[src/rtl/mips_irq_controller_if.sv]
// rtl/mips_irq_controller_if.sv - request, register and core-handshake bundle for mips_irq_controller
// master = core/config side, slave = interrupt controller.

interface mips_irq_controller_if #(
  parameter int NUM_SRC = 8,
  parameter int ID_W    = 3,
  parameter int DATA_W  = 16
);

  logic [NUM_SRC-1:0] irq_src;
  logic               cfg_we;
  logic [1:0]         cfg_addr;
  logic [DATA_W-1:0]  cfg_wdata;
  logic [DATA_W-1:0]  cfg_rdata;
  logic               interrupt;
  logic [ID_W-1:0]    int_id;
  logic               int_ack;
  logic               int_eoi;

  modport master (
    output irq_src,
    output cfg_we,
    output cfg_addr,
    output cfg_wdata,
    output int_ack,
    output int_eoi,
    input  cfg_rdata,
    input  interrupt,
    input  int_id
  );

  modport slave (
    input  irq_src,
    input  cfg_we,
    input  cfg_addr,
    input  cfg_wdata,
    input  int_ack,
    input  int_eoi,
    output cfg_rdata,
    output interrupt,
    output int_id
  );

endinterface

[src/rtl/mips_irq_controller.sv]
// rtl/mips_irq_controller.sv - 8-source prioritised interrupt controller feeding the MIPS core
// Sync + rising-edge capture into PENDING, mask, lowest-index-wins, ack/eoi handshake.

module mips_irq_controller #(
  parameter int NUM_SRC = 8,
  parameter int ID_W    = 3,
  parameter int DATA_W  = 16
) (
  input  logic                  clk,
  input  logic                  reset,
  mips_irq_controller_if.slave  bus
);

  typedef enum logic [1:0] {
    S_IDLE    = 2'd0,
    S_ASSERT  = 2'd1,
    S_SERVICE = 2'd2
  } state_e;

  localparam logic [1:0] A_MASK = 2'd0;
  localparam logic [1:0] A_PEND = 2'd1;
  localparam logic [1:0] A_INSV = 2'd2;
  localparam logic [1:0] A_STAT = 2'd3;

  state_e             state_q, state_d;
  logic [NUM_SRC-1:0] sync1_q, sync2_q, prev_q;
  logic [NUM_SRC-1:0] mask_q, mask_d;
  logic [NUM_SRC-1:0] pend_q, pend_d;
  logic [NUM_SRC-1:0] insv_q, insv_d;
  logic [ID_W-1:0]    id_q, id_d;
  logic               int_q, int_d;

  logic [NUM_SRC-1:0] rise_w;
  logic [NUM_SRC-1:0] cand_w;
  logic [NUM_SRC-1:0] w1c_w;
  logic [NUM_SRC-1:0] ack_clr_w;
  logic [NUM_SRC-1:0] id_onehot_w;
  logic [ID_W-1:0]    win_id_w;
  logic               ack_take_w;
  logic               eoi_take_w;
  logic               unused_wdata_w;

  assign rise_w      = sync2_q & ~prev_q;
  assign cand_w      = pend_q & mask_q;
  assign id_onehot_w = {{(NUM_SRC-1){1'b0}}, 1'b1} << id_q;
  assign ack_take_w  = (state_q == S_ASSERT) && bus.int_ack;
  assign eoi_take_w  = (state_q == S_SERVICE) && bus.int_eoi;
  assign w1c_w       = (bus.cfg_we && bus.cfg_addr == A_PEND) ? bus.cfg_wdata[NUM_SRC-1:0] : '0;
  assign ack_clr_w   = ack_take_w ? id_onehot_w : '0;

  assign unused_wdata_w = ^bus.cfg_wdata[DATA_W-1:NUM_SRC];

  // Scan from the top so the lowest set index is the last one written.
  always_comb begin
    win_id_w = '0;
    for (int i = NUM_SRC - 1; i >= 0; i--) begin
      if (cand_w[i]) win_id_w = ID_W'(i);
    end
  end

  always_ff @(posedge clk or negedge reset) begin
    if (!reset) begin
      state_q <= S_IDLE;
      sync1_q <= '0;
      sync2_q <= '0;
      prev_q  <= '0;
      mask_q  <= '0;
      pend_q  <= '0;
      insv_q  <= '0;
      id_q    <= '0;
      int_q   <= 1'b0;
    end else begin
      state_q <= state_d;
      sync1_q <= bus.irq_src;
      sync2_q <= sync1_q;
      prev_q  <= sync2_q;
      mask_q  <= mask_d;
      pend_q  <= pend_d;
      insv_q  <= insv_d;
      id_q    <= id_d;
      int_q   <= int_d;
    end
  end

  always_comb begin
    state_d = state_q;
    unique case (state_q)
      S_IDLE:    if (|cand_w)     state_d = S_ASSERT;
      S_ASSERT:  if (bus.int_ack) state_d = S_SERVICE;
      S_SERVICE: if (bus.int_eoi) state_d = S_IDLE;
      default:                    state_d = S_IDLE;
    endcase
  end

  // A new edge on the same cycle as a clear keeps the bit set.
  always_comb begin
    mask_d = mask_q;
    if (bus.cfg_we && bus.cfg_addr == A_MASK) mask_d = bus.cfg_wdata[NUM_SRC-1:0];

    pend_d = (pend_q & ~(w1c_w | ack_clr_w)) | rise_w;

    insv_d = insv_q;
    if (ack_take_w) insv_d = insv_q | id_onehot_w;
    if (eoi_take_w) insv_d = insv_q & ~id_onehot_w;

    id_d = id_q;
    if (state_q == S_IDLE && |cand_w) id_d = win_id_w;
    if (eoi_take_w)                   id_d = '0;

    int_d = (state_d == S_ASSERT);
  end

  always_comb begin
    bus.cfg_rdata = '0;
    unique case (bus.cfg_addr)
      A_MASK: bus.cfg_rdata[NUM_SRC-1:0] = mask_q;
      A_PEND: bus.cfg_rdata[NUM_SRC-1:0] = pend_q;
      A_INSV: bus.cfg_rdata[NUM_SRC-1:0] = insv_q;
      A_STAT: begin
        bus.cfg_rdata[1:0]      = state_q;
        bus.cfg_rdata[4 +: ID_W] = id_q;
      end
      default: bus.cfg_rdata = '0;
    endcase
  end

  assign bus.interrupt = int_q;
  assign bus.int_id    = id_q;

endmodule
[src/flat_wrapper.sv]
// flat-port wrapper written by rule: the top's interface ports become plain ports
module mips_irq_controller_flat 
#(
  parameter int NUM_SRC = 8,
  parameter int ID_W    = 3,
  parameter int DATA_W  = 16
)
  (clk, reset, bus_irq_src, bus_cfg_we, bus_cfg_addr, bus_cfg_wdata, bus_int_ack, bus_int_eoi, bus_cfg_rdata, bus_interrupt, bus_int_id);
  mips_irq_controller_if #(.NUM_SRC(NUM_SRC), .ID_W(ID_W), .DATA_W(DATA_W)) bus_i ();
  input  logic clk;
  input  logic reset;
  input wire logic [$bits(bus_i.irq_src)-1:0] bus_irq_src;
  input wire logic [$bits(bus_i.cfg_we)-1:0] bus_cfg_we;
  input wire logic [$bits(bus_i.cfg_addr)-1:0] bus_cfg_addr;
  input wire logic [$bits(bus_i.cfg_wdata)-1:0] bus_cfg_wdata;
  input wire logic [$bits(bus_i.int_ack)-1:0] bus_int_ack;
  input wire logic [$bits(bus_i.int_eoi)-1:0] bus_int_eoi;
  output wire logic [$bits(bus_i.cfg_rdata)-1:0] bus_cfg_rdata;
  output wire logic [$bits(bus_i.interrupt)-1:0] bus_interrupt;
  output wire logic [$bits(bus_i.int_id)-1:0] bus_int_id;
  assign bus_i.irq_src = bus_irq_src;
  assign bus_i.cfg_we = bus_cfg_we;
  assign bus_i.cfg_addr = bus_cfg_addr;
  assign bus_i.cfg_wdata = bus_cfg_wdata;
  assign bus_i.int_ack = bus_int_ack;
  assign bus_i.int_eoi = bus_int_eoi;
  assign bus_cfg_rdata = bus_i.cfg_rdata;
  assign bus_interrupt = bus_i.interrupt;
  assign bus_int_id = bus_i.int_id;
  mips_irq_controller #(.NUM_SRC(NUM_SRC), .ID_W(ID_W), .DATA_W(DATA_W)) u_core (.clk(clk), .reset(reset), .bus(bus_i));
endmodule
[config.mk]
export PLATFORM = asap7
export DESIGN_NAME = mips_irq_controller_flat
export DESIGN_NICKNAME = d
export VERILOG_FILES = /design/src/rtl/mips_irq_controller_if.sv /design/src/rtl/mips_irq_controller.sv /design/src/flat_wrapper.sv
export SDC_FILE = /design/constraint.sdc
export NUM_CORES = 1
export LEC_CHECK = 0
export ABC_AREA = 1
export BUFFER_PORTS_ARGS = -buffer_cell BUFx4_ASAP7_75t_R
export CAP_MARGIN = 10
export CELL_PAD_IN_SITES_DETAIL_PLACEMENT = 0
export CELL_PAD_IN_SITES_GLOBAL_PLACEMENT = 1
export CORE_MARGIN = 0.75
export CORE_UTILIZATION = 49
export CORNER = BC
export CTS_CLUSTER_SIZE = 14
export DETAILED_ROUTE_END_ITERATION = 8
export HOLD_SLACK_MARGIN = 8.0
export PLACE_DENSITY = 0.95
export SYNTH_ARGS = -nofsm -noshare
export SYNTH_HDL_FRONTEND = slang
export SYNTH_SLANG_ARGS = --single-unit
[constraint.sdc]
# times in ps, capacitances in fF
create_clock -name clk -period 390 [get_ports clk]
set_input_delay 78 -clock clk [delete_from_list [all_inputs] [get_ports clk]]
set_output_delay 78 -clock clk [all_outputs]
set_load 0.5 [all_outputs]
[asap7_excerpts/config.mk]
# Excerpt of asap7/config.mk
# The design's config.mk overrides what is set with ?=.
export DONT_USE_CELLS          = *x1p*_ASAP7* *xp*_ASAP7*
export DONT_USE_CELLS          += SDF* ICG*
export PLACE_DENSITY ?= 0.60
export MIN_ROUTING_LAYER       ?= M2
export MIN_CLK_ROUTING_LAYER   ?= M4
export MAX_ROUTING_LAYER       ?= M7
[asap7_excerpts/tech.lef]
# Excerpt of asap7/lef/asap7_tech_1x_201209.lef
LAYER M1
  TYPE ROUTING ;
  DIRECTION VERTICAL ;
  PITCH 0.036 ;
  WIDTH 0.018 ;
END M1
LAYER M2
  TYPE ROUTING ;
  DIRECTION HORIZONTAL ;
  WIDTH 0.018 ;
  PITCH 0.045 0.036 ;
END M2
LAYER M3
  TYPE ROUTING ;
  DIRECTION VERTICAL ;
  PITCH 0.036 ;
  WIDTH 0.018 ;
END M3
LAYER M4
  TYPE ROUTING ;
  DIRECTION HORIZONTAL ;
  PITCH 0.048 ;
  WIDTH 0.024 ;
END M4
LAYER M5
  TYPE ROUTING ;
  DIRECTION VERTICAL ;
  PITCH 0.048 ;
  WIDTH 0.024 ;
END M5
LAYER M6
  TYPE ROUTING ;
  DIRECTION HORIZONTAL ;
  PITCH 0.064 ;
  WIDTH 0.032 ;
END M6
LAYER M7
  TYPE ROUTING ;
  DIRECTION VERTICAL ;
  PITCH 0.064 ;
  WIDTH 0.032 ;
  TYPE ROUTING ;
  DIRECTION VERTICAL ;
END M7
# Excerpt of asap7/lef/asap7sc7p5t_28_R_1x_220121a.lef
SITE asap7sc7p5t
  CLASS CORE ;
  SIZE 0.054 BY 0.270 ;
END asap7sc7p5t
[asap7_excerpts/setRC.tcl]
# Excerpt of asap7/setRC.tcl
# kohm/um and fF/um, for estimates until the routed wires are extracted.
set_layer_rc -layer M2 -resistance 4.62311E-02 -capacitance 1.84542E-01
set_layer_rc -layer M3 -resistance 3.63251E-02 -capacitance 1.53955E-01
set_layer_rc -layer M4 -resistance 2.03083E-02 -capacitance 1.89434E-01
set_layer_rc -layer M5 -resistance 1.93005E-02 -capacitance 1.71593E-01
set_layer_rc -layer M6 -resistance 1.18619E-02 -capacitance 1.76146E-01
set_layer_rc -layer M7 -resistance 1.25311E-02 -capacitance 1.47030E-01
set_wire_rc -signal -resistance 3.23151E-02 -capacitance 1.73323E-01
set_wire_rc -clock -resistance 5.13971E-02 -capacitance 1.44549E-01
[asap7_excerpts/cells.lib]
/* An excerpt, not the whole library; the values are those that the flow read. It holds, for a
   selection of cell families, the type with the most instances after synthesis of the first run. It
   also covers part of the worst setup path after synthesis of the first run. Some of that path's
   arcs have their delay table, in full. Of an arc's conditions, only those that set its delay on
   the path are kept. Units and nominal conditions, the same in each file, are given once.
   Everything else is left out. */
/* asap7/lib/NLDM/asap7sc7p5t_AO_RVT_FF_nldm_211120.lib.gz */
library (asap7sc7p5t_AO_RVT_FF_nldm_211120) {
  delay_model : table_lookup;
  capacitive_load_unit (1,ff);
  leakage_power_unit : "1pW";
  time_unit : "1ps";
  voltage_unit : "1V";
  input_threshold_pct_fall : 50;
  input_threshold_pct_rise : 50;
  nom_temperature : 0;
  nom_voltage : 0.77;
  output_threshold_pct_fall : 50;
  output_threshold_pct_rise : 50;
  slew_lower_threshold_pct_fall : 10;
  slew_lower_threshold_pct_rise : 10;
  slew_upper_threshold_pct_fall : 90;
  slew_upper_threshold_pct_rise : 90;
  operating_conditions (PVT_0P77V_0C) {
    process : 1;
    temperature : 0;
    voltage : 0.77;
  }
  lu_table_template (delay_template_7x7_x1) {
    variable_1 : input_net_transition;
    variable_2 : total_output_net_capacitance;
  }
  cell (AO21x1_ASAP7_75t_R) {
    area : 0.08748;
    leakage_power () {
      value : 82.0151;
    }
    pin (Y) {
      direction : output;
      function : "(A1 * A2) + (B)";
      max_capacitance : 46.08;
      timing () {
        related_pin : "B";
        timing_sense : positive_unate;
        timing_type : combinational;
        when : "(!A1 * A2)";
        cell_fall (delay_template_7x7_x1) {
          index_1 ("5, 10, 20, 40, 80, 160, 320");
          index_2 ("0.72, 1.44, 2.88, 5.76, 11.52, 23.04, 46.08");
          values ( \
            "14.9859, 17.1689, 20.9613, 27.8794, 41.2786, 67.9014, 121.083", \
            "16.1007, 18.2854, 22.0666, 28.9953, 42.4014, 69.0261, 122.209", \
            "18.1893, 20.3957, 24.1997, 31.1317, 44.5267, 71.1549, 124.335", \
            "21.4145, 23.7052, 27.5874, 34.5734, 48.0512, 74.688, 127.859", \
            "26.231, 28.6314, 32.6428, 39.769, 53.2913, 80.0352, 133.199", \
            "33.7709, 36.3984, 40.5847, 47.8101, 61.3779, 88.0961, 141.433", \
            "45.2899, 48.1824, 52.787, 60.49, 74.245, 101.124, 154.347" \
          );
        }
      }
    }
    pin (A1) {
      direction : input;
      capacitance : 0.620008;
    }
    pin (A2) {
      direction : input;
      capacitance : 0.634173;
    }
    pin (B) {
      direction : input;
      capacitance : 0.634463;
    }
  }
}
/* asap7/lib/NLDM/asap7sc7p5t_INVBUF_RVT_FF_nldm_220122.lib.gz */
library (asap7sc7p5t_INVBUF_RVT_FF_nldm_211120) {
  lu_table_template (delay_template_7x7_x1) {
    variable_1 : input_net_transition;
    variable_2 : total_output_net_capacitance;
  }
  cell (INVx1_ASAP7_75t_R) {
    area : 0.04374;
    leakage_power () {
      value : 32.6162;
    }
    pin (Y) {
      direction : output;
      function : "!A";
      max_capacitance : 46.08;
      timing () {
        related_pin : "A";
        timing_sense : negative_unate;
        timing_type : combinational;
        cell_rise (delay_template_7x7_x1) {
          index_1 ("5, 10, 20, 40, 80, 160, 320");
          index_2 ("0.72, 1.44, 2.88, 5.76, 11.52, 23.04, 46.08");
          values ( \
            "5.14806, 7.10554, 10.9386, 18.4988, 33.611, 63.8098, 124.057", \
            "6.61307, 8.77241, 12.5882, 20.1878, 35.2695, 65.3812, 125.717", \
            "8.68634, 11.5546, 16.0743, 23.6779, 38.7117, 68.7532, 129.057", \
            "11.5826, 15.3862, 21.4407, 30.6086, 45.8807, 76.0423, 136.01", \
            "15.5679, 20.7902, 28.861, 41.2033, 59.6935, 89.9615, 149.886", \
            "21.3729, 28.3053, 39.0587, 55.8996, 80.5968, 117.616, 178.899", \
            "30.1036, 39.2435, 53.6985, 75.924, 109.691, 159.007, 233.942" \
          );
        }
      }
    }
    pin (A) {
      direction : input;
      capacitance : 0.683716;
    }
  }
}
/* asap7/lib/NLDM/asap7sc7p5t_SIMPLE_RVT_FF_nldm_211120.lib.gz */
library (asap7sc7p5t_SIMPLE_RVT_FF_nldm_250407) {
  cell (AND3x1_ASAP7_75t_R) {
    area : 0.08748;
    cell_leakage_power : 64.4823;
    leakage_power () {
      value : 64.4823;
    }
    pin (Y) {
      direction : output;
      function : "(A * B * C)";
      max_capacitance : 46.08;
    }
    pin (A) {
      direction : input;
      capacitance : 0.653322;
    }
    pin (B) {
      direction : input;
      capacitance : 0.612447;
    }
    pin (C) {
      direction : input;
      capacitance : 0.645417;
    }
  }
}
/* asap7/lib/NLDM/asap7sc7p5t_SEQ_RVT_FF_nldm_220123.lib */
library (asap7sc7p5t_SEQ_RVT_FF_nldm_220123) {
  cell (DFFASRHQNx1_ASAP7_75t_R) {
    area : 0.37908;
    leakage_power () {
      value : 190.671;
    }
    pin (QN) {
      direction : output;
      function : "IQN";
      max_capacitance : 46.08;
    }
    pin (CLK) {
      direction : input;
      capacitance : 0.503152;
    }
    pin (D) {
      direction : input;
      capacitance : 0.623429;
    }
    pin (RESETN) {
      direction : input;
      capacitance : 0.802909;
    }
    pin (SETN) {
      direction : input;
      capacitance : 1.16446;
    }
    ff (IQN,IQNN) {
      clear : "!SETN";
      clocked_on : "CLK";
      next_state : "!D";
      preset : "!RESETN";
    }
  }
}
---- Yosys cells after proc, flatten, opt, wreduce, memory -nomap -nowiden ----
Cells that the tools add are included.
word-level totals
  bits of input ports ..................... 31
  output and inout port bits .............. 20
  logic and storage cells ................. 58
  register bits after elaboration ......... 54
cells by class
  eq/ne operators ......................... 6
  bitwise operators ....................... 10
  mux-type cells .......................... 22
  shifts and indexed selects .............. 1
  reduce and logical (&&, ||, !) cells .... 10
operator list
  kind                                                  count
  AND 8 bit                                             4
  two-way mux 8 bit                                     4
  two-way mux 3 bit                                     10
  NOT 8 bit                                             3
  bitwise OR 8 bit                                      3
  case mux 2 bit (3 select lines)                       2
  case mux 3 bit (4 select lines)                       1
  case mux 2 bit (4 select lines)                       1
  OR reduction 8 bit                                    1
  left shift 1 x 3 -> 8 bit (first input constant)      1
  equality test 2 x 1 -> 1 bit (second input constant)  3
  equality test 2 bit (second input constant)           3
  two-way mux 2 bit                                     3
  logical AND 1 bit                                     5
  logical NOT 2 bit                                     2
  nonzero test 2 bit                                    2
  case mux 1 bit (3 select lines)                       1

---- Depth between registers and ports, before layout ----
Gate-level depths: netlist of the first run.
  depth in word-level cells ............... 11
  gate-level depth with buffers ........... 7
  mapped depth without buffers ............ 7

---- Worst setup path before layout of the first run ----
No wires, ideal clock.
  path kind ............................... in2out
  start point ............................. input port bus_cfg_addr[0]
  end point ............................... output port bus_cfg_rdata[2]
  required time ........................... 312.0 ps
  slack ................................... 174.6 ps
  data arrival time ....................... 137.4 ps
  stages on the path ...................... 4
  buffers on the path ..................... 0
  cell sequence ........................... INVx1 NOR2x1 AO22x1 AO21x1
between the ends
  cells in the longest elaborated chain, start to end .. 2
  elaborated cells on any way between the ends .. 4
  those cells by class .................... eq/ne: 2; mux: 1; reduce/logical: 1
ends and longest elaborated chain
  what                                         RTL line                    text
  start: declaration                           flat_wrapper.sv:14          input wire logic [$bits(bus_i.cfg_addr)-1:0] bus_cfg_addr;
  equality test 2 bit (tied with other cells)  mips_irq_controller.sv:115  unique case (bus.cfg_addr)
  case mux 2 bit (3 select lines) *            mips_irq_controller.sv:115
  end: declaration                             flat_wrapper.sv:18          output wire logic [$bits(bus_i.cfg_rdata)-1:0] bus_cfg_rdata;
Every way passes the cells marked *; elsewhere a longest branch is shown, timed or not.

---- Final worst setup path of the first run ----
  start point ............................. register u_core.id_q[2] (netlist: u_core.bus.int_id[2])
  end point ............................... output port bus_cfg_rdata[6]
between the ends
  cells in the longest elaborated chain, start to end .. 1
ends and longest elaborated chain
  what                             RTL line                    text
  start: declaration               mips_irq_controller.sv:30   logic [ID_W-1:0] id_q, id_d;
  start signal: assignment         mips_irq_controller.sv:80   id_q <= id_d;
  case mux 3 bit (4 select lines)  mips_irq_controller.sv:115
No other way between the ends.

---- Use of the excerpt's cells after synthesis of the first run ----
instances and area
  cell              count  area of all instances (um2)
  INVx1             56     2.449
  DFFASRHQNx1       53     20.091
  AO21x1            21     1.837
  AND3x1            19     1.662
  other types (22)  124    12.539
  all cells         273    38.579

---- Slew, load and delay along the worst setup path after synthesis of the first run ----
No wires, ideal clock.
launch
  path kind ............................... in2out
  arrival at the input port ............... 78.0 ps
arcs
  cell    arc      edges         input transition (ps)  fanout  load capacitance (fF)  arc delay (ps)
  INVx1   A to Y   fall to rise  0.0                    6       4.17                   12.6
  NOR2x1  B to Y   rise to fall  25.9                   3       1.30                   11.8
  AO22x1  B1 to Y  fall to fall  13.1                   1       0.63                   20.0
  AO21x1  B to Y   fall to fall  7.8                    1       0.50                   14.9
end of the path
  data arrival time ....................... 137.4 ps
  required time ........................... 312.0 ps
  slack ................................... 174.6 ps

==> results of run 1 <==
## critical path: stages (launching register included)
cell and delay [ps]:
DFFASRHQNx1 64, INVx1 38, AND3x1 19, OR4x1 26, BUFx4 19
## per-layer routing
layer | global-route usage [%] | vias up | share of wire (%)
M1 | - | 963 | -
M2 | 16.9 | 1411 | 38
M3 | 15.7 | 148 | 51
M4 | 2.05 | 34 | 7.7
M5 | 2.44 | 0 | 3.6
M6 | 0 | 0 | 0
M7 | 0 | - | 0
## metrics by stage
| step | cells | total power, mW | setup slack, ps | utilization [%] |
|---|---|---|---|---|
| floorplan | 332 | 0.457 | 175 | - |
| global placement | 416 | 0.506 | 114 | 59.3 |
| detailed placement | 416 | 0.508 | 113 | 59.3 |
| CTS | 424 | 0.598 | 101 | 60.1 |
| global route | 424 | 0.619 | 91.9 | 60.1 |
| finish | 424 | 0.597 | 100 | 60.1 |
## where the power goes
| group | leakage (nW) | total, mW | switching [mW] | internal [mW] |
|---|---|---|---|---|
| logic | 14.5 | 0.234 | 0.129 | 0.105 |
| registers | 6.37 | 0.270 | 0.0416 | 0.228 |
| clock network | 0.413 | 0.0929 | 0.0692 | 0.0236 |
| total | 21.3 | 0.597 | 0.240 | 0.357 |
## layout make-up
| type | instances | area share (%) |
|---|---|---|
| timing repair buffer | 34 | 7.54 |
| tie | 61 | 5.80 |
| inverter | 62 | 6.18 |
| clock inverter | 3 | 0.570 |
| tap | 64 | 4.06 |
| clock buffer | 5 | 0.792 |
| multi-input combinational | 142 | 31.4 |
| sequential | 53 | 43.7 |
## path summary, 6_finish.rpt
| path | depth (start not counted) | endpoint | start | slack [ps] |
|---|---|---|---|---|
| worst min-delay path | 1 | u_core.prev_q[3]$_DFF_PN0_ | u_core.sync2_q[3]$_DFF_PN0_ | 29 |
| worst max register to register | 4 | u_core.insv_q[7]$_DFFE_PN0P_ | u_core.bus.int_id[0]$_DFFE_PN0P_ | 212 |
| max in group asynchronous | 1 | u_core.mask_q[7]$_DFFE_PN0P_ | reset | 318 |
| worst max-delay path | 4 | bus_cfg_rdata[6] | u_core.bus.int_id[2]$_DFFE_PN0P_ | 100 |
| min in group asynchronous | 1 | u_core.sync2_q[0]$_DFF_PN0_ | reset | 46 |
| worst min register to register | 1 | u_core.prev_q[3]$_DFF_PN0_ | u_core.sync2_q[3]$_DFF_PN0_ | 29 |
## cell usage in the layout, fill, tap and decap left out, types with 8 or more instances in the layout
cell type / Yosys / layout
AND3x1: 19 / 19
TIEHIx1: 1 / 53
AO21x1: 21 / 21
NOR2x2: 11 / 11
BUFx4: 0 / 34
OR4x1: 12 / 12
AOI21x1: 9 / 9
NOR2x1: 15 / 15
NAND2x1: 12 / 12
TIELOx1: 1 / 8
INVx1: 56 / 56
DFFASRHQNx1: 53 / 53
AND2x2: 13 / 13
## logic make-up (layout without fill, tap and decap cells)
logic type / after synthesis / count (layout) / synth area share (%)
simple gates: 95 / 95 / 24.9
flops: 53 / 53 / 52.1
other cells: 2 / 61 / 0.227
buf+inv: 76 / 104 / 10.2
compound gates: 47 / 47 / 12.5
## flip-flops by register name, summed over array words and instances, names as in the netlist
| name | flops |
|---|---|
| u_core.state_q | 2 |
| u_core.mask_q | 8 |
| u_core.pend_q | 8 |
| u_core.prev_q | 8 |
| u_core.insv_q | 8 |
| u_core.sync2_q | 8 |
| u_core.sync1_q | 8 |
| u_core.bus.int_id | 3 |
==> results.json, run 1 <==
{
  "status": "finished clean",
  "ys_seq_elements": 53,
  "async_reset_ff_share_pct": 100,
  "wl_m4_um": 49,
  "drtIter0Drc": 47,
  "finalWirelength_um": 640,
  "fp-row-count": 32,
  "post-route-min-period_ps": 290,
  "firstDrtPassIters": 3,
  "arrival_ps": 212,
  "die-area_um2": 108,
  "die_w_um": 10.4,
  "hold_ws_ps": 29.5,
  "yosysWarnings": 1,
  "drv_cap": 0,
  "synthTopCellsByCount": "INVx1, DFFASRHQNx1, AO21x1, AND3x1, NOR2x1",
  "grt_pass1_vias": 2414,
  "cts_setup_buffers": 0,
  "synth_top_area_share_pct": 52.1,
  "initial_utilization_pct": 50.4,
  "synth_area_um2": 38.6,
  "cts_buffers": 5,
  "synth.area.top_cells": "DFFASRHQNx1, INVx1, AO21x1, AND3x1, NOR2x2",
  "place.gp.congestion": 0.598,
  "cts_sinks": 53,
  "drt-m2-wl_um": 240,
  "worst-setup-path-type": "register to primary output",
  "endpoint_kind": "primary output",
  "synth_top_area_cell": "DFFASRHQNx1",
  "finalInstanceArea_um2": 46.0,
  "cts_buffer_depth": 2,
  "hold_buffers": 0,
  "dpl.hpwl_um": 489,
  "grt_pass1_wl_mm": 1.07,
  "grt_max_degree": 54,
  "final_layout_size_suffix_gt1_share_pct": 23.1,
  "ys_types": 26,
  "via_per_inst": 6.03,
  "wl_m3_um": 327,
  "synth.avg_cell_area_um2": 0.141,
  "n_fill_cell": 401,
  "hp-class": "register to register",
  "tritoncts": "done",
  "area_growth_pct": 19.3,
  "multi_input_area_um2": 14.4,
  "synth_cells": 273,
  "slew_headroom_pct": 69.9,
  "finalSetupViolations": 0,
  "crit_path_start_kind": "register",
  "fp.coreArea_um2": 76.5,
  "crit_fanout": 11,
  "antenna_cells": 0,
  "worstPathRequired_ps": 312,
  "seq_area_um2": 20.1,
  "rsz0062_at_grt": "no",
  "ios": 51,
  "antenna_left": 0,
  "p_leak_nw": 21.3,
  "path_clk_slew_ps": 37,
  "setup_tns_ps": 0,
  "overflow": 0,
  "fmax_ghz": 3.45,
  "clk_latency_ps": 44,
  "post_cts_resized": 0,
  "yosysSeqAreaShare_pct": 52.1,
  "power_density_nw_per_um2": 13000,
  "yosysMostFrequentCell": "INVx1",
  "die_y_um": 10.4,
  "ys.flop_type": "DFFASRHQNx1",
  "grtUsageTotal_pct": 7.60,
  "final_nets": 390,
  "htreeDepth": 2,
  "ir_drop_uv": 3300,
  "vias": 2556,
  "io_buffers": 34,
  "cts_root_buf": "BUFx2",
  "place_area_um2": 45.4,
  "hold_viol": 0,
  "drcViolationCount": 0,
  "tightest_slew_ps": 96.4,
  "routedWlPerCell_um": 1.51,
  "fin_skew_ps": 4.75,
  "drv_slew": 0,
  "final.period_utilization_pct": 74.3
}
No activity file was read; power rests on OpenSTA's default activity.
==> run 2: changes to the inputs <==
--- a/config.mk
+++ b/config.mk
@@ -5,18 +5,18 @@
 export SDC_FILE = /design/constraint.sdc
 export NUM_CORES = 1
 export LEC_CHECK = 0
-export ABC_AREA = 1
+export ABC_AREA = 0
 export BUFFER_PORTS_ARGS = -buffer_cell BUFx4_ASAP7_75t_R
 export CAP_MARGIN = 10
 export CELL_PAD_IN_SITES_DETAIL_PLACEMENT = 0
 export CELL_PAD_IN_SITES_GLOBAL_PLACEMENT = 1
 export CORE_MARGIN = 0.75
-export CORE_UTILIZATION = 49
+export CORE_UTILIZATION = 41
 export CORNER = BC
 export CTS_CLUSTER_SIZE = 14
 export DETAILED_ROUTE_END_ITERATION = 8
 export HOLD_SLACK_MARGIN = 8.0
-export PLACE_DENSITY = 0.95
+export PLACE_DENSITY = 0.87
 export SYNTH_ARGS = -nofsm -noshare
 export SYNTH_HDL_FRONTEND = slang
 export SYNTH_SLANG_ARGS = --single-unit
==> constraint.sdc (replaced) <==
# times in ps, capacitances in fF
create_clock -name clk -period 240 [get_ports clk]
set_input_delay 48 -clock clk [delete_from_list [all_inputs] [get_ports clk]]
set_output_delay 48 -clock clk [all_outputs]
set_load 0.5 [all_outputs]
==> run 2 against run 1 <==
Clock skew is 0.078 ps higher. Global-route usage is 1.1 points lower. Setup slack worse by 86 ps. Final cell count is 9.0% lower. Power is 62% higher. Non-clock buffer count is 9 higher. Critical path depth stayed put. Sequential cell count stayed put. Register-to-register slack worse by 150 ps. Final area is 4.7% lower. First-iteration DRC count is 38% higher. Largest power group unchanged.
==> results.json, run 2 <==
{
  "critPathTopFamily": "flip-flops",
  "hp-class": "primary input to async pin",
  "post_cts_resized": 0,
  "setup_tns_ps": 0,
  "post-route-min-period_ps": 225,
  "r2r-end": "u_core.bus.int_id[1]$_DFFE_PN0P_",
  "antenna_left": 0,
  "crit_fanout": 5,
  "wl_m3_um": 294,
  "fin_skew_ps": 4.83,
  "place.gp.congestion": 0.516,
  "io_buffers": 34,
  "p_leak_nw": 18.4,
  "slew_headroom_pct": 57.7,
  "wl_m4_um": 46,
  "final_nets": 348,
  "ys_types": 29,
  "yosysMostFrequentCell": "DFFASRHQNx1",
  "path_clk_slew_ps": 36,
  "clk_latency_ps": 44,
  "n_fill_cell": 464,
  "tritoncts": "done",
  "cp.depth": 4,
  "via_per_inst": 6.00,
  "synth_top_area_share_pct": 55.9,
  "routedWlPerCell_um": 1.54,
  "grt_pass1_vias": 2175,
  "vias": 2316,
  "antenna_cells": 0,
  "endpoint_kind": "primary output",
  "synth_top_area_cell": "DFFASRHQNx1",
  "cts_buffer_depth": 2,
  "area_growth_pct": 21.9,
  "cts_buffers": 5,
  "yosysSeqAreaShare_pct": 55.9,
  "ys.flop_type": "DFFASRHQNx1",
  "drcViolationCount": 0,
  "fmax_ghz": 4.44,
  "mostFrequentLayoutCells": "DFFASRHQNx1, TIEHIx1, BUFx4, INVx1, AO21x1",
  "fp.coreArea_um2": 85.8,
  "cts_root_buf": "BUFx2",
  "async_reset_ff_share_pct": 100,
  "rsz0062_at_grt": "no",
  "drtIter0Drc": 65,
  "arrival_ps": 177,
  "drv_cap": 0,
  "final_layout_size_suffix_gt1_share_pct": 24.2,
  "grtUsageTotal_pct": 6.51,
  "cts_sinks": 53,
  "finalSetupViolations": 0,
  "path_cells": "NAND2x1, OA211x2, AO21x1, BUFx4",
  "ios": 51,
  "htreeDepth": 2,
  "synth_cells": 224,
  "pre_cts_slack_ps": 38.8,
  "finalWirelength_um": 594,
  "ys_seq_elements": 53,
  "power_density_nw_per_um2": 22100,
  "seq_area_um2": 20.1,
  "die_y_um": 10.9,
  "initial_utilization_pct": 41.9,
  "status": "finished clean",
  "multi_input_area_um2": 13.0,
  "ir_drop_uv": 6270,
  "cts_setup_buffers": 0,
  "hold_viol": 0,
  "synth_area_um2": 36.0,
  "synth.area.top_cells": "DFFASRHQNx1, AO21x1, NAND2x1, NOR2x1, INVx1",
  "firstDrtPassIters": 3,
  "hold_ws_ps": 6.37,
  "dpl.hpwl_um": 450,
  "worstPathRequired_ps": 192,
  "synthTopCellsByCount": "DFFASRHQNx1, INVx1, AO21x1, NAND2x1, NOR2x1",
  "yosysWarnings": 1,
  "grt_pass1_wl_mm": 1.00,
  "cp_slowest_cell": "DFFASRHQNx1",
  "crit_path_start_kind": "register",
  "r2r_slack_ps": 62,
  "final.period_utilization_pct": 93.9,
  "die_w_um": 10.9,
  "r2r_cells": 4,
  "critPathMaxStageDelay_ps": 65,
  "worst-setup-path-type": "register to primary output",
  "overflow": 0,
  "drt-m2-wl_um": 231,
  "die-area_um2": 118,
  "crit_buf_inv": 1,
  "r2r-start": "u_core.pend_q[6]$_DFF_PN0_",
  "drv_slew": 0,
  "synth.avg_cell_area_um2": 0.161,
  "fin_ws_ps": 14.6,
  "tightest_slew_ps": 135,
  "grt_max_degree": 54,
  "fp-row-count": 34
}
run 2: worst max path at each step:
| stage | startpoint | end | slack [ps] |
|---|---|---|---|
| after floorplan | bus_cfg_addr[0] | bus_cfg_rdata[4] | 53 |
| after global placement | bus_cfg_addr[0] | bus_cfg_rdata[7] | 39 |
| after detailed placement | bus_cfg_addr[0] | bus_cfg_rdata[7] | 39 |
| after CTS | u_core.pend_q[5]$_DFF_PN0_ | bus_cfg_rdata[5] | 14 |
| after global routing | u_core.pend_q[5]$_DFF_PN0_ | bus_cfg_rdata[5] | 9 |
| final | u_core.pend_q[5]$_DFF_PN0_ | bus_cfg_rdata[5] | 15 |
run 2: logic make-up after synthesis:
| family | count (synthesis) | share of synthesized area [%] |
|---|---|---|
| other cells | 2 | 0.243 |
| simple gates | 53 | 13.1 |
| compound gates | 70 | 23.1 |
| buf+inv | 46 | 7.78 |
| flops | 53 | 55.9 |
run 2: layer usage:
layer  GRT usage (%)  vias up  part of all wire, %
M2              14.9     1289                   39
M1                 -      869                    -
M4              1.94       27                  7.7
M3              12.8      131                   49
M5              2.26        0                  3.5
M7                 0        -                    0
M6                 0        0                    0
run 2: layout make-up:
cell class                      count  share of cell area, %
Clock inverter                      2                  0.399
Multi-Input combinational cell    123                   29.6
Tap cell                           68                   4.52
Inverter                           30                   3.09
Tie cell                           61                   6.09
Timing Repair Buffer               43                   9.44
Clock buffer                        6                  0.998
Sequential cell                    53                   45.8
run 2: power breakdown:
group | internal (mW) | total, mW | switching, mW | leakage, nW
clock | 0.0405 | 0.149 | 0.109 | 0.391
combinational | 0.185 | 0.353 | 0.168 | 11.7
sequential | 0.383 | 0.466 | 0.0834 | 6.38
run 2: worst register-to-register path, stage by stage, from the launching register on:
cell	delay [ps]
DFFASRHQNx1	61
OAI22x1	21
OR4x2	41
OA211x2	32
AOI211x1	10
run 2: metrics by stage:
step                utilization [%]  instances  instance area (um2)  total power, mW
finish                         51.1        386                 43.8            0.969
detailed placement             49.7        370                 42.6            0.827
floorplan                         -        283                 38.5            0.739
global route                   51.1        386                 43.8             1.01
CTS                            51.1        386                 43.8            0.973
global placement               49.7        370                 42.6            0.823
run 2: repair_timing:
item	in CTS	in global routing
endpoints found under the hold margin	8	0
hold buffers	8	0
setup endpoints to repair	0	0
==> run 3: changes to the inputs <==
--- a/config.mk
+++ b/config.mk
@@ -5,18 +5,19 @@
 export SDC_FILE = /design/constraint.sdc
 export NUM_CORES = 1
 export LEC_CHECK = 0
-export ABC_AREA = 0
+export ABC_AREA = 1
 export BUFFER_PORTS_ARGS = -buffer_cell BUFx4_ASAP7_75t_R
 export CAP_MARGIN = 10
 export CELL_PAD_IN_SITES_DETAIL_PLACEMENT = 0
 export CELL_PAD_IN_SITES_GLOBAL_PLACEMENT = 1
-export CORE_MARGIN = 0.75
+export CORE_ASPECT_RATIO = 0.75
+export CORE_MARGIN = 0.5
 export CORE_UTILIZATION = 41
 export CORNER = BC
 export CTS_CLUSTER_SIZE = 14
 export DETAILED_ROUTE_END_ITERATION = 8
 export HOLD_SLACK_MARGIN = 8.0
-export PLACE_DENSITY = 0.87
+export PLACE_DENSITY = 0.88
 export SYNTH_ARGS = -nofsm -noshare
 export SYNTH_HDL_FRONTEND = slang
 export SYNTH_SLANG_ARGS = --single-unit
==> run 3 against run 2 <==
Register-to-register slack gained 11 ps. Core utilization grew 0.98 points. Combinational power grew 12%. Clock-buffer cell count grew 1. Power grew 4.4%. Setup slack lost 2.4 ps. Global-route usage grew 1.3 points. First-iteration DRC count shrank 40%. Final cell count grew 12%.
==> results.json, run 3 (synthesis gave the netlist of run 1 again) <==
{
  "status": "finished clean",
  "cts_root_buf": "BUFx4",
  "die_w_um": 12.2,
  "rsz0062_at_grt": "no",
  "power.switching_uw": 383,
  "worst-setup-path-type": "register to primary output",
  "tritoncts": "done",
  "initial_utilization_pct": 42.8,
  "drv_slew": 0,
  "total_power_mw": 1.01,
  "grt_pass1_wl_mm": 1.13,
  "swShare_pct": 37.9,
  "finalWirelength_um": 688,
  "wl_m3_um": 317,
  "path_clk_slew_ps": 21,
  "die-area_um2": 115,
  "worstPathRequired_ps": 192,
  "cp.depth": 4,
  "firstDrtPassIters": 2,
  "fin_skew_ps": 2.81,
  "io_buffers": 34,
  "place.gp.congestion": 0.530,
  "p_comb_share_pct": 39.2,
  "tightest_slew_ps": 104,
  "grt_max_degree": 54,
  "fp-row-count": 30,
  "grt_pass1_vias": 2442,
  "p_int_uw": 628,
  "crit_fanout": 8,
  "slew_headroom_pct": 67.5,
  "drt-m2-wl_um": 290,
  "layout_commonest_cell": "INVx1",
  "fp.coreArea_um2": 90.1,
  "fin_ws_ps": 12.2,
  "post_cts_resized": 0,
  "ios": 51,
  "critPathMaxStageDelay_ps": 62,
  "n_fill_cell": 500,
  "cts_buffers": 5,
  "antenna_left": 0,
  "finalSetupViolations": 0,
  "hold_ws_ps": 16.6,
  "final_nets": 401,
  "clkPwrFrac_pct": 17.9,
  "r2r_cells": 5,
  "fmax_ghz": 4.39,
  "drtIter0Drc": 39,
  "setup_tns_ps": 0,
  "grtUsageTotal_pct": 7.84,
  "hp-class": "primary input to async pin",
  "final_layout_size_suffix_gt1_share_pct": 25.3,
  "cts_buffer_depth": 2,
  "cp_slowest_cell": "DFFASRHQNx1",
  "pre_cts_slack_ps": 23.4,
  "final.period_utilization_pct": 94.9,
  "crit_path_start_kind": "register",
  "ir_drop_uv": 6650,
  "power_density_nw_per_um2": 21500,
  "cts_setup_buffers": 0,
  "cts_sinks": 53,
  "dpl.hpwl_um": 506,
  "critPathTopFamily": "flip-flops",
  "wl_m4_um": 61,
  "drcViolationCount": 0,
  "p_leak_nw": 22.1,
  "r2r-end": "u_core.pend_q[7]$_DFF_PN0_",
  "routedWlPerCell_um": 1.60,
  "mostFrequentLayoutCells": "INVx1, DFFASRHQNx1, TIEHIx1, BUFx4, AO21x1",
  "r2r_slack_ps": 73,
  "hold_viol": 0,
  "vias": 2529,
  "endpoint_kind": "primary output",
  "seqPwrFrac_pct": 42.9,
  "htreeDepth": 2,
  "path_cells": "INVx1, AND3x1, OR4x1, BUFx4",
  "crit_buf_inv": 2,
  "drv_cap": 0,
  "r2r-start": "u_core.bus.int_id[0]$_DFFE_PN0P_",
  "area_growth_pct": 21.7,
  "arrival_ps": 180,
  "antenna_cells": 0,
  "clk_latency_ps": 44,
  "overflow": 0,
  "die_y_um": 9.40,
  "post-route-min-period_ps": 228,
  "via_per_inst": 5.87
}
## run 3: cell count changes in the layout (fill, tap and decap cells not counted), sizes merged, moves of 4 or more
| cell | previous run | this run |
|---|---|---|
| AND2 | 9 | 13 |
| AND3 | 4 | 19 |
| AND4 | 2 | 7 |
| AO22 | 7 | 3 |
| AOI22 | 8 | 1 |
| INV | 32 | 63 |
| NOR2 | 16 | 26 |
| OA21 | 2 | 7 |
| OA211 | 7 | 0 |
| OAI21 | 1 | 5 |
| OAI22 | 8 | 0 |
| OR4 | 1 | 12 |
## run 3: worst max-delay path by stage
stage	startpoint	endpoint	slack [ps]
2_1_floorplan	u_core.bus.int_id[2]$_DFFE_PN0P_	bus_cfg_rdata[6]	70
4_1_cts	u_core.bus.int_id[0]$_DFFE_PN0P_	bus_cfg_rdata[4]	12
6_report	u_core.bus.int_id[0]$_DFFE_PN0P_	bus_cfg_rdata[4]	12
3_3_place_gp	bus_cfg_addr[0]	bus_cfg_rdata[2]	23
3_5_place_dp	bus_cfg_addr[0]	bus_cfg_rdata[2]	23
5_1_grt	u_core.bus.int_id[0]$_DFFE_PN0P_	bus_cfg_rdata[4]	7
## run 3: final cells by class
class	instances	area (um2)	share of cell area, %
tap	60	1.75	3.73
tie	61	2.67	5.68
timing repair buffer	45	4.32	9.19
inverter	62	2.84	6.06
clock buffer	7	0.758	1.61
sequential	53	20.1	42.8
multi-input combinational	142	14.4	30.8
clock inverter	1	0.0729	0.155
## run 3: what timing repair did
item / in CTS / in global routing
hold endpoints to repair: 8 / 0
hold buffers: 8 / 0
setup endpoints to repair: 0 / 0
## run 3: power by group through the flow
stage / sequential, mW / combinational (mW) / clock [mW]
after global placement: 0.441 / 0.391 / 0
after CTS: 0.434 / 0.398 / 0.185
final: 0.434 / 0.397 / 0.181
after global routing: 0.438 / 0.416 / 0.193
after detailed placement: 0.443 / 0.394 / 0
after floorplan: 0.433 / 0.309 / 0
## run 3: through the flow
stage	std cells	utilization (%)	instance area [um2]
after global routing	431	52.1	46.9
final	431	52.1	46.9
after global placement	415	50.5	45.5
after CTS	431	52.1	46.9
after detailed placement	415	50.5	45.5
after floorplan	332	-	41.2
## run 3: routing by layer
metal / vias up / global-route usage, % / share of wire [%]
M7: - / 0 / 0
M6: 0 / 0 / 0
M5: 0 / 1.76 / 2.6
M4: 33 / 2.86 / 8.9
M3: 121 / 14.4 / 46
M2: 1390 / 19.6 / 42
M1: 985 / - / -
